## src/rtl/alu_arbiter_pkg.sv

```systemverilog
// Shared definitions for the alu arbiter slice: operand width, opcodes,
// FSM state encodings and the round-robin pick helper.
package alu_arbiter_pkg;

  localparam int ALU_WIDTH = 32;

  // Opcodes understood by the shared alu
  localparam logic [2:0] OP_ADD  = 3'd0;
  localparam logic [2:0] OP_SUB  = 3'd1;
  localparam logic [2:0] OP_XOR  = 3'd2;
  localparam logic [2:0] OP_SLT  = 3'd3;
  localparam logic [2:0] OP_AND  = 3'd4;
  localparam logic [2:0] OP_NAND = 3'd5;
  localparam logic [2:0] OP_NOR  = 3'd6;
  localparam logic [2:0] OP_OR   = 3'd7;

  // Arbiter FSM encodings; 2'b11 is unused and recovers to IDLE
  localparam logic [1:0] ST_IDLE = 2'd0;
  localparam logic [1:0] ST_EXEC = 2'd1;
  localparam logic [1:0] ST_RESP = 2'd2;

  // Winner of the two request lines: the only valid port, or the port that
  // did not win last time when both are valid.
  function automatic logic rr_pick(input logic [1:0] valid, input logic last_grant);
    if (valid == 2'b11) return ~last_grant;
    return valid[1];
  endfunction

endpackage

```

## src/rtl/alu_arbiter_alu.sv

```systemverilog
// Combinational 32-bit alu shared by both arbiter ports. Overflow is the
// signed overflow of ADD/SUB and reads 0 for every other opcode.
module alu_arbiter_alu
  import alu_arbiter_pkg::*;
#(
  parameter int WIDTH = ALU_WIDTH
) (
  input  logic [2:0]       i_op,
  input  logic [WIDTH-1:0] i_a,
  input  logic [WIDTH-1:0] i_b,
  output logic [WIDTH-1:0] o_result,
  output logic             o_overflow
);

  logic [WIDTH-1:0] w_sum;
  logic [WIDTH-1:0] w_diff;
  logic             w_lt;

  assign w_sum  = i_a + i_b;
  assign w_diff = i_a - i_b;
  assign w_lt   = $signed(i_a) < $signed(i_b);

  // Select the result and overflow flag for the current opcode
  always_comb begin
    // NOTE: defaults first so every path assigns both outputs and no latch is inferred.
    o_result   = '0;
    o_overflow = 1'b0;
    case (i_op)
      OP_ADD: begin
        o_result   = w_sum;
        o_overflow = (i_a[WIDTH-1] == i_b[WIDTH-1]) && (w_sum[WIDTH-1] != i_a[WIDTH-1]);
      end
      OP_SUB: begin
        o_result   = w_diff;
        o_overflow = (i_a[WIDTH-1] != i_b[WIDTH-1]) && (w_diff[WIDTH-1] != i_a[WIDTH-1]);
      end
      OP_XOR:  o_result = i_a ^ i_b;
      OP_SLT:  o_result = {{(WIDTH-1){1'b0}}, w_lt};
      OP_AND:  o_result = i_a & i_b;
      OP_NAND: o_result = ~(i_a & i_b);
      OP_NOR:  o_result = ~(i_a | i_b);
      OP_OR:   o_result = i_a | i_b;
      default: o_result = '0;
    endcase
  end

endmodule

```

## src/rtl/alu_arbiter.sv

```systemverilog
// Two-port round-robin front end for the shared alu. One operation is in
// flight at a time: IDLE accepts, EXEC drives the alu from registered
// operands and captures its output, RESP holds the tagged result until the
// consumer takes it.
module alu_arbiter
  import alu_arbiter_pkg::*;
#(
  parameter int WIDTH   = ALU_WIDTH,
  parameter bit RR_INIT = 1'b0
) (
  input  logic             clk,
  input  logic             reset,
  input  logic [1:0]       req_valid,
  output logic [1:0]       req_ready,
  input  logic [2:0]       req_op0,
  input  logic [2:0]       req_op1,
  input  logic [WIDTH-1:0] req_a0,
  input  logic [WIDTH-1:0] req_a1,
  input  logic [WIDTH-1:0] req_b0,
  input  logic [WIDTH-1:0] req_b1,
  output logic             rsp_valid,
  input  logic             rsp_ready,
  output logic             rsp_id,
  output logic [WIDTH-1:0] rsp_result,
  output logic             rsp_overflow,
  output logic             busy
);

  logic [1:0]       r_state;
  logic             r_last_grant;
  logic [2:0]       r_op;
  logic [WIDTH-1:0] r_a;
  logic [WIDTH-1:0] r_b;
  logic             r_id;
  logic             r_rsp_valid;
  logic             r_rsp_id;
  logic [WIDTH-1:0] r_rsp_result;
  logic             r_rsp_overflow;

  logic             w_grant_id;
  logic             w_handshake;
  logic [WIDTH-1:0] w_alu_result;
  logic             w_alu_overflow;

  assign w_grant_id = rr_pick(req_valid, r_last_grant);

  // Offer ready only to the winner, only in IDLE and never while reset is high
  always_comb begin
    req_ready = 2'b00;
    if (r_state == ST_IDLE && !reset && req_valid != 2'b00) begin
      req_ready = w_grant_id ? 2'b10 : 2'b01;
    end
  end

  assign w_handshake = |(req_valid & req_ready);

  alu_arbiter_alu #(
    .WIDTH (WIDTH)
  ) u_alu (
    .i_op       (r_op),
    .i_a        (r_a),
    .i_b        (r_b),
    .o_result   (w_alu_result),
    .o_overflow (w_alu_overflow)
  );

  // Arbiter FSM: accept, execute, hold the response until taken
  always_ff @(posedge clk) begin
    if (reset) begin
      r_state        <= ST_IDLE;
      r_last_grant   <= ~RR_INIT;
      // NOTE: operand registers are cleared too, so the alu never sees stale data after reset.
      r_op           <= OP_ADD;
      r_a            <= '0;
      r_b            <= '0;
      r_id           <= 1'b0;
      r_rsp_valid    <= 1'b0;
      r_rsp_id       <= 1'b0;
      r_rsp_result   <= '0;
      r_rsp_overflow <= 1'b0;
    end else begin
      // NOTE: non-blocking assignments so every register updates from pre-edge values.
      case (r_state)
        ST_IDLE: begin
          if (w_handshake) begin
            r_op         <= w_grant_id ? req_op1 : req_op0;
            r_a          <= w_grant_id ? req_a1  : req_a0;
            r_b          <= w_grant_id ? req_b1  : req_b0;
            r_id         <= w_grant_id;
            r_last_grant <= w_grant_id;
            r_state      <= ST_EXEC;
          end
        end
        ST_EXEC: begin
          r_rsp_result   <= w_alu_result;
          r_rsp_overflow <= w_alu_overflow;
          r_rsp_id       <= r_id;
          r_rsp_valid    <= 1'b1;
          r_state        <= ST_RESP;
        end
        ST_RESP: begin
          if (rsp_ready) begin
            r_rsp_valid <= 1'b0;
            r_state     <= ST_IDLE;
          end
        end
        default: begin
          r_rsp_valid <= 1'b0;
          r_state     <= ST_IDLE;
        end
      endcase
    end
  end

  assign rsp_valid    = r_rsp_valid;
  assign rsp_id       = r_rsp_id;
  assign rsp_result   = r_rsp_result;
  assign rsp_overflow = r_rsp_overflow;
  assign busy         = (r_state != ST_IDLE);

endmodule

```

## config.mk

```make
export PLATFORM = asap7
export DESIGN_NAME = alu_arbiter
export DESIGN_NICKNAME = d
export VERILOG_FILES = /design/src/rtl/alu_arbiter_pkg.sv /design/src/rtl/alu_arbiter_alu.sv /design/src/rtl/alu_arbiter.sv
export SDC_FILE = /design/constraint.sdc
export NUM_CORES = 1
export LEC_CHECK = 0
export BUFFER_PORTS_ARGS = -buffer_cell BUFx2_ASAP7_75t_R
export CORE_MARGIN = 1
export CORE_UTILIZATION = 55
export CORNER = BC
export CTS_CLUSTER_DIAMETER = 15
export DETAILED_ROUTE_END_ITERATION = 16
export GPL_ROUTABILITY_DRIVEN = 0
export GPL_TIMING_DRIVEN = 0
export PLACE_DENSITY = 0.78
export SLEW_MARGIN = 40
export SYNTH_ARGS = -nofsm -noshare
export SYNTH_HDL_FRONTEND = slang
export SYNTH_SLANG_ARGS = --single-unit
```

## constraint.sdc

```tcl
# times in ps, capacitances in fF
create_clock -name clk -period 750 [get_ports clk]
set_input_delay 37.5 -clock clk [delete_from_list [all_inputs] [get_ports clk]]
set_output_delay 37.5 -clock clk [all_outputs]
set_load 0.5 [all_outputs]
```

After elaboration in Yosys (flattened, before gate mapping)
Cells that the tools add are included.

storage, ports and cells
  word-level logic and storage cells = 65
  input port bits = 139
  flip-flop bits (word level) = 106

operators by class
  $add $sub $neg = 2
  multiplexer cells = 15
  magnitude comparators = 1
  bitwise logic cells = 8
  eq/ne operators = 16
  reduce and logical (&&, ||, !) cells = 13

operators by type and width
  cell                                                                   count
  32-bit one-hot mux with 8 select lines                                 1
  32-bit 2-to-1 mux                                                      2
  32-bit inverter                                                        2
  32-bit adder                                                           1
  32-bit AND                                                             1
  32-bit less-than comparator                                            1
  32-bit OR                                                              1
  32-bit subtractor                                                      1
  32-bit XOR                                                             1
  3-bit equality test, second input constant                             4
  2-bit 2-to-1 mux                                                       4
  3-bit by 2-bit equality test with 1-bit output, second input constant  2
  2-bit one-hot mux with 3 select lines                                  1
  2-bit AND reduction                                                    3
  2-bit equality test, second input constant                             2
  1-bit logical AND                                                      4
  1-bit 2-to-1 mux                                                       4
  2-bit inequality test, second input constant                           2
  2-bit nonzero test                                                     2
  3-bit by 1-bit equality test with 1-bit output, second input constant  1
  3-bit logical NOT                                                      1
  3-bit 2-to-1 mux                                                       1
  1-bit inequality test                                                  3
  1-bit one-hot mux with 3 select lines                                  1
  other kinds (8)                                                        9

Depth between registers and ports, before layout
Gate-level depths: netlist of the first run.

  word-level depth = 9
  depth in mapped cells = 14
  gate-level depth less buffers = 13

Cells and area by module
Synthesis of the first run repeated with hierarchy kept, for this count alone.

unflattened totals
  cell total of the unflattened synthesis = 1536
  area, all modules = 174.552 sq um

by module, submodules not included
  module           seq. area each (sq um)  cells each  area each (sq um)  instances
  alu_arbiter_alu  0.000                   959         100.150            1
  alu_arbiter      30.910                  577         74.402             1

Worst setup path before layout of the first run
Ideal clock, no wire load.

  path kind = reg2reg
  start point = reg r_a[1]
  end point = reg r_rsp_result[28], in the netlist rsp_result[28]
  data required time = 739.9 ps
  data arrival time = 337.1 ps
  cell stages (with the launch flop) = 14
  buffers on the path = 0
  slack = 402.8 ps
  cell sequence = DFFHQNx1 INVx1 FAx1 MAJx2 OA21x2 AO221x2 AND2x2 OA21x2 OA211x2 OR3x2 AO21x2 XNOR2x1 AO221x1 OA211x2

between the ends
  word-level cells in the longest chain between the ends = 2

ends and longest elaborated chain
  element                                            line                                          source
  start: declaration                                 alu_arbiter.sv:32                             logic [WIDTH-1:0] r_a;
  start signal: assignment                           alu_arbiter.sv:87                             r_a <= w_grant_id ? req_a1 : req_a0;
  32-bit subtractor or 32-bit adder (tied branches)  alu_arbiter_alu.sv:20, alu_arbiter_alu.sv:19
  32-bit one-hot mux with 8 select lines *           alu_arbiter_alu.sv:28                         case (i_op)
  end signal: assignment                             alu_arbiter.sv:95                             r_rsp_result <= w_alu_result;
  end: declaration                                   alu_arbiter.sv:37                             logic [WIDTH-1:0] r_rsp_result;

Every way passes the cells marked *; elsewhere a longest branch is shown, timed or not.
A chain may end at the register's enable or synchronous reset.

Worst setup path in the final report of the first run
  start point = reg r_b[0]
  end point = reg r_rsp_result[24], in the netlist rsp_result[24]

between the ends
  word-level cells in the longest chain between the ends = 2

ends and longest elaborated chain
  element                                            line                                          source
  start: declaration                                 alu_arbiter.sv:33                             logic [WIDTH-1:0] r_b;
  start signal: assignment                           alu_arbiter.sv:88                             r_b <= w_grant_id ? req_b1 : req_b0;
  32-bit subtractor or 32-bit adder (tied branches)  alu_arbiter_alu.sv:20, alu_arbiter_alu.sv:19
  32-bit one-hot mux with 8 select lines *           alu_arbiter_alu.sv:28

Marks and branches as above.

==> metrics.md, run 1 <==
| Metric | Value |
|---|---|
| Status | `finished clean` |
| Starting Density | `0.559` |
| Worst-Margin Slew | `69.8 ps` |
| RSZ-0062 raised after global routing | `no` |
| Primary FF master, synth | `DFFHQNx1` |
| Die area | `340 sq um` |
| Commonest cells after routing, fill and taps aside | `BUFx2 (268), INVx1 (132), AND2x2 (110)` |
| Critical path buffers and inverters | `2` |
| Clock Sinks | `106` |
| Setup TNS | `0 ps` |
| Ys async rst share | `0` |
| Final Max Slew Viols | `0` |
| Util after Layout | `0.632` |
| Initial DRC count | `466` |
| Core Area | `266 sq um` |
| Syn nets | `1405` |
| Die Y | `18.4 microns` |
| Post-CTS Setup Inserts | `0` |
| Reg power frac | `0.296` |
| P_int | `0.000523 W` |
| Slew Limit Headroom | `0.782` |
| Hold Vio Cnt, Final | `0` |
| Max FO, Critical Path | `8` |
| Switching portion of total power | `0.399` |
| Total CTS buffers | `9` |
| Placement Setup Slack | `375 ps` |
| Setup Skew | `7.71 ps` |
| Die width | `18.4 microns` |
| Row count | `60` |
| Final WL | `4590 microns` |
| Critical path's largest stage delay | `38 ps` |
| Register clock-pin slew on the reported worst setup and hold paths | `34 ps` |
| Total number of vias | `13900` |
| Largest net degree at the start of global routing | `22` |
| PD cells | `5180 mW/mm^2` |
| Mapped Area | `149 sq um` |
| Yosys warns | `1` |
| P&R area growth vs syn | `13.0%` |
| Worst path slowest cell | `DFFHQNx1` |
| Root Driver | `BUFx4` |
| Minimum clock period | `378 ps` |
| Leakage | `117 nW` |
| WL/cell | `2.90 microns` |
| Antenna viol nets, final | `0` |
| Placed Instance Area | `165 sq um` |
| Drt drc | `0` |
| Worst path required time | `805 ps` |
| Seq/Total Area, Yosys | `0.208` |
| Fmax | `2.65 GHz` |
| Vias in the first global route | `11900` |
| Share of cells above drive strength 1 | `0.539` |
| Peak supply drop | `2000 uV` |
| First-pass GRT wire length | `6600 microns` |
| Syn Area/Cell | `0.118 sq um` |
| CP startpoint kind | `flop` |
| Design Area, Final | `168 sq um` |
| IO Port Bufs | `176` |
| NumNets Final | `1595` |
| IO Count | `177` |
| H-tree lvl count | `3` |
| DP HPWL | `3620 microns` |
| Total power | `0.000870 W` |
| Final setup fails | `0` |
| Psw | `0.000347 W` |
| Fin crit share | `0.503` |
| Synth cell types | `44` |
| CTS Buffer Depth | `2` |
| # diodes | `0` |
| CP endpoint kind | `flop` |
| Logic pwr share | `0.547` |
| R2r setup slk | `372 ps` |
| CP cell instances | `BUFx2, INVx1, AND2x2, FAx1, MAJx2, MAJx2, AO22x1, AOI22x1, OA21x2, OA21x2, OA211x2, XNOR2x2, AO32x1, AO32x1` |
| CTS tree | `built` |
| Worst-Skew Late Latency | `58 ps` |
| FILL cells | `1463` |
| GRT Total Usage | `0.155` |
| Final WS setup | `372 ps` |
| DRT Pass-1 Iters | `4` |
| Maxcap violations | `0` |
| GR Overflow Total | `0` |
| Kind of cell adding the most delay to the critical path | `compound AO/OA/AOI/OAI gates` |
| Commonest non-fill, non-tap cell in the layout | `BUFx2` |
| CP arrival | `432 ps` |
| Hold Crit Class | `primary input to flop` |
| Clock share of power | `0.156` |
| Vias/cell | `8.81` |
| Post-synthesis cell count | `1264` |
| Setup CP Type | `flop to flop` |
| Synthesis-stage register bit count | `106` |
## state kept, by name (all words and copies together), names as in the netlist, 2 cells and up
name,flops
r_op,3
r_state,2
r_b,32
r_a,32
rsp_result,32
## routing by layer
| layer | wire (microns) | GRT usage |
|---|---|---|
| M2 | 1530 | 0.360 |
| M3 | 2070 | 0.300 |
| M4 | 793 | 0.0584 |
| M5 | 178 | 0.0408 |
| M6 | 7 | 0 |
| M7 | 0 | 0 |
## stage by stage
stage          hold WS (ps)  std cells
6_report               4.24       1579
5_1_grt                3.14       1579
4_1_cts                6.52       1579
3_5_place_dp           36.9       1560
3_3_place_gp           36.7       1560
2_1_floorplan          35.0       1264
## worst paths after layout
kind / cells past startpoint / endpoint / start
worst max-delay path: 14 / rsp_result[24] / r_b[0]
worst min-delay path: 3 / r_b[4] / req_b0[4]
worst max register to register: 14 / rsp_result[24] / r_b[0]
worst min register to register: 1 / r_last_grant / r_last_grant
## worst register-to-register path: stages (launching register included)
cell	delay, ps
DFFHQNx1	38
BUFx2	23
INVx1	16
AND2x2	19
FAx1	23
MAJx2	28
MAJx2	24
AO22x1	33
AOI22x1	25
OA21x2	26
OA21x2	22
OA211x2	23
XNOR2x2	25
AO32x1	26
AO32x1	25
## power groups by stage
stage / Clock (W) / Sequential (W) / Combinational, W
2_1_floorplan: 0 / 0.000264 / 0.000391
3_3_place_gp: 0 / 0.000266 / 0.000465
3_5_place_dp: 0 / 0.000266 / 0.000467
4_1_cts: 0.000135 / 0.000258 / 0.000469
5_1_grt: 0.000141 / 0.000259 / 0.000488
6_report: 0.000136 / 0.000258 / 0.000476
## layout make-up
| cell class | count | area [sq um] | area share |
|---|---|---|---|
| Sequential cell | 106 | 30.9 | 0.184 |
| Clock inverter | 7 | 1.90 | 0.0113 |
| Clock buffer | 9 | 0.919 | 0.00546 |
| Tap cell | 120 | 3.50 | 0.0208 |
| Multi-Input combinational cell | 919 | 104 | 0.618 |
| Buffer | 106 | 8.15 | 0.0485 |
| Timing Repair Buffer | 179 | 13.0 | 0.0776 |
| Inverter | 133 | 5.83 | 0.0347 |
## cells by family after synthesis
| kind of cell | share of synthesized area |
|---|---|
| AO/OA/AOI/OAI | 0.365 |
| AND/OR/NAND/NOR | 0.215 |
| buffers and inverters | 0.0940 |
| flip-flops | 0.208 |
| XOR/XNOR | 0.0771 |
| adder cells (fa/ha/maj) | 0.0416 |
## cell usage after synthesis, types with 2 or more instances
| master | instances | share of area |
|---|---|---|
| OAI22x1 | 9 | 0.0088 |
| BUFx4f | 2 | 0.0016 |
| MAJx2 | 44 | 0.039 |
| BUFx3 | 13 | 0.0076 |
| AND2x2 | 110 | 0.065 |
| AO21x1 | 78 | 0.046 |
| BUFx6f | 2 | 0.0020 |
| OR2x2 | 44 | 0.026 |
| AOI221x1 | 6 | 0.0082 |
| AOI21x1 | 12 | 0.0094 |
| AO22x1 | 12 | 0.011 |
| AO222x2 | 52 | 0.061 |
| FAx1 | 2 | 0.0027 |
| XNOR2x2 | 39 | 0.042 |
| XNOR2x1 | 5 | 0.0059 |
| OA22x2 | 5 | 0.0049 |
| OR3x1 | 39 | 0.023 |
| AO32x1 | 42 | 0.033 |
| NOR3x1 | 2 | 0.0022 |
| BUFx2 | 89 | 0.044 |
| OA222x2 | 4 | 0.0047 |
| AND3x1 | 30 | 0.018 |
| AOI211x1 | 6 | 0.0071 |
| OA211x2 | 75 | 0.059 |
| AO221x1 | 35 | 0.034 |
| NOR2x1 | 52 | 0.031 |
| XOR2x2 | 27 | 0.029 |
| OA21x2 | 78 | 0.054 |
| NAND2x1 | 66 | 0.039 |
| OR4x1 | 6 | 0.0041 |
| AO221x2 | 2 | 0.0022 |
| AOI22x1 | 4 | 0.0039 |
| AND4x1 | 7 | 0.0048 |
| INVx1 | 132 | 0.039 |
| OAI21x1 | 19 | 0.015 |
| DFFHQNx1 | 106 | 0.21 |
## timing repair
| action | CTS | global route |
|---|---|---|
| hold buffers | 3 | 0 |
| hold endpoints to repair | 2 | 0 |
| resized for setup | 0 | 0 |
(Power assumes the default switching activity.)
==> run 2, diff against run 1 <==
- CORE_UTILIZATION: 55 -> 53
- clock period: 750 -> 335 ps (I/O delays scaled with it)
==> run 2 against run 1 <==
  * The flow now finishes with violations (hold timing, setup timing)
  * Clock skew decreased by 1.1 ps
  * Maximum frequency increased by 11%
  * Via count increased by 3.6%
  * Count of clock-buffer cells in the layout increased by 1
  * Critical path depth unchanged
  * Critical endpoint is now rsp_result[28]
  * Largest power group unchanged
==> metrics.md, run 2 (synthesis results as in run 1) <==
| Metric | Value |
|---|---|
| Register clock-pin slew on the reported worst setup and hold paths | `31 ps` |
| M4 usage | `0.0660` |
| Root Driver | `BUFx4` |
| Hold Crit Class | `primary input to flop` |
| Logic pwr share | `0.572` |
| Clock Sinks | `106` |
| Worst-Margin Slew | `71.0 ps` |
| Setup Skew | `6.60 ps` |
| # diodes | `0` |
| WL M2 | `1520 microns` |
| Number of cells on the worst reg-to-reg path | `14` |
| Reg power frac | `0.286` |
| Failing checks | `hold timing, setup timing` |
| Commonest cells after routing, fill and taps aside | `BUFx2 (408), INVx1 (131), AND2x2 (110)` |
| CTS Buffer Depth | `2` |
| First-pass GRT wire length | `6900 microns` |
| Worst path slowest cell | `DFFHQNx1` |
| DP HPWL | `3620 microns` |
| Critical path depth | `14` |
| IO Count | `177` |
| Leakage | `126 nW` |
| Vias/cell | `8.28` |
| Critical path buffers and inverters | `1` |
| WL/cell | `2.71 microns` |
| Final Max Slew Viols | `0` |
| Critical path endpoint | `rsp_result[28]` |
| M3 usage | `0.319` |
| RSZ-0062 raised after global routing | `yes` |
| Worst-Skew Late Latency | `56 ps` |
| Row count | `61` |
| PD cells | `11200 mW/mm^2` |
| Starting Density | `0.541` |
| Fmax | `2.95 GHz` |
| WL M4 | `838 microns` |
| CP cell instances | `BUFx6f, NOR2x2, FAx1, MAJx2, OA21x2, AO221x2, AND2x2, OA21x2, OA211x2, OR3x2, AO21x2, XNOR2x1, AO221x1, OA211x2` |
| CP startpoint kind | `flop` |
| Psw | `0.000781 W` |
| Die Y | `18.8 microns` |
| IO Port Bufs | `176` |
| H-tree lvl count | `3` |
| Util after Layout | `0.655` |
| Clock share of power | `0.142` |
| CTS tree | `built` |
| GRT Total Usage | `0.159` |
| Max FO, Critical Path | `4` |
| Largest net degree at the start of global routing | `20` |
| Slew Limit Headroom | `0.778` |
| Worst path required time | `390 ps` |
| Worst Hold Depth | `4` |
| Drt drc | `0` |
| Kind of cell adding the most delay to the critical path | `compound AO/OA/AOI/OAI gates` |
| Hold Vio Cnt, Final | `2` |
| R2r setup slk | `-4 ps` |
| M2 GRT Util | `0.358` |
| CP arrival | `394 ps` |
| FILL cells | `1412` |
| Peak supply drop | `4070 uV` |
| Maxcap violations | `0` |
| Final WS setup | `-3.80 ps` |
| Minimum clock period | `339 ps` |
| Final setup fails | `2` |
| Setup CP Type | `flop to flop` |
| Share of cells above drive strength 1 | `0.589` |
| P&R area growth vs syn | `21.0%` |
| Vias in the first global route | `12700` |
| Total number of vias | `14400` |
| Reg2reg start | `r_a[0]` |
| Initial DRC count | `439` |
| CP endpoint kind | `flop` |
| Antenna viol nets, final | `0` |
| NumNets Final | `1754` |
| DR WL M3 | `2200 microns` |
| Critical path's largest stage delay | `42 ps` |
| Layer with the highest usage | `M2` |
| Die width | `18.8 microns` |
| P_int | `0.00124 W` |
| Final WL | `4720 microns` |
| Status | `complete, but fails checks` |
| Reg2reg end | `rsp_result[28]` |
| Die area | `352 sq um` |
| Total CTS buffers | `9` |
| DRT Pass-1 Iters | `4` |
| CP startpoint | `r_a[0]` |
| Worst Hold Slack | `-0.587 ps` |
| Core Area | `275 sq um` |
| Commonest non-fill, non-tap cell in the layout | `BUFx2` |
| Switching portion of total power | `0.387` |
| Fin crit share | `1.01` |
| GR Overflow Total | `0` |
==> run 2: cell count changes in the layout (fill, tap and decap cells not counted), moves of 2 or more <==
cell / change
BUFx2: +140
DFFHQNx2: +3
INVx5: +2
BUFx6f: +2
DFFHQNx1: -3
BUFx3: +17
==> run 2: worst min-delay path, delay by kind of cell <==
kind	cells	cell delay [ps]
buffers and inverters	2	23
AOI/OAI and AO/OA	2	30
==> run 2: metal layers <==
layer | share of wire | vias up
M4 | 0.18 | 167
M5 | 0.033 | 7
M2 | 0.32 | 7480
M7 | 0 | -
M3 | 0.47 | 1465
M6 | 0.0015 | 0
M1 | - | 5288
==> run 2: final cells by class <==
type	count	area (sq um)	share of cell area
Multi-Input combinational cell	919	104	0.578
Buffer	106	8.24	0.0458
Tap cell	122	3.56	0.0198
Timing Repair Buffer	338	24.9	0.139
Sequential cell	106	31.0	0.172
Clock buffer	10	1.04	0.00575
Clock inverter	6	1.31	0.00729
Inverter	133	5.89	0.0327
==> run 2: how the worst min path moves through the flow <==
| stage | start | endpoint | slack [ps] |
|---|---|---|---|
| after global routing | req_b1[12] | r_b[12] | -0.01 |
| after CTS | req_b1[12] | r_b[12] | 0.4 |
| after floorplan | reset | r_last_grant | 22 |
| final | req_b1[12] | r_b[12] | -0.6 |
| after detailed placement | r_last_grant | r_last_grant | 36 |
| after global placement | r_last_grant | r_last_grant | 36 |
==> run 2: metrics by stage <==
step	power [W]	area [sq um]	std cells	setup TNS (ps)	worst slack [ps]
final	0.00202	180	1740	-4.22	-3.80
after detailed placement	0.00164	165	1562	-84.7	-30.4
after global placement	0.00163	165	1562	-76.9	-30.1
after CTS	0.00198	179	1734	0	0.102
after global routing	0.00206	180	1740	-11.5	-7.39
after floorplan	0.00147	149	1264	0	0.631
==> run 2: power groups by stage <==
| stage | clock (W) | combinational (W) | sequential [W] |
|---|---|---|---|
| after floorplan | 0 | 0.000875 | 0.000591 |
| after global placement | 0 | 0.00104 | 0.000595 |
| after detailed placement | 0 | 0.00105 | 0.000596 |
| after CTS | 0.000284 | 0.00112 | 0.000576 |
| after global routing | 0.000296 | 0.00118 | 0.000579 |
| final | 0.000286 | 0.00115 | 0.000577 |
==> run 2: timing repair <==
action                                  in CTS  in global routing
hold buffers                               145                  0
endpoints found under the setup margin       7                  4
pin swaps                                    8                 11
resized for setup                            6                  6
setup buffers                               11                  6
endpoints found under the hold margin       73                  0
cloned                                       0                  0
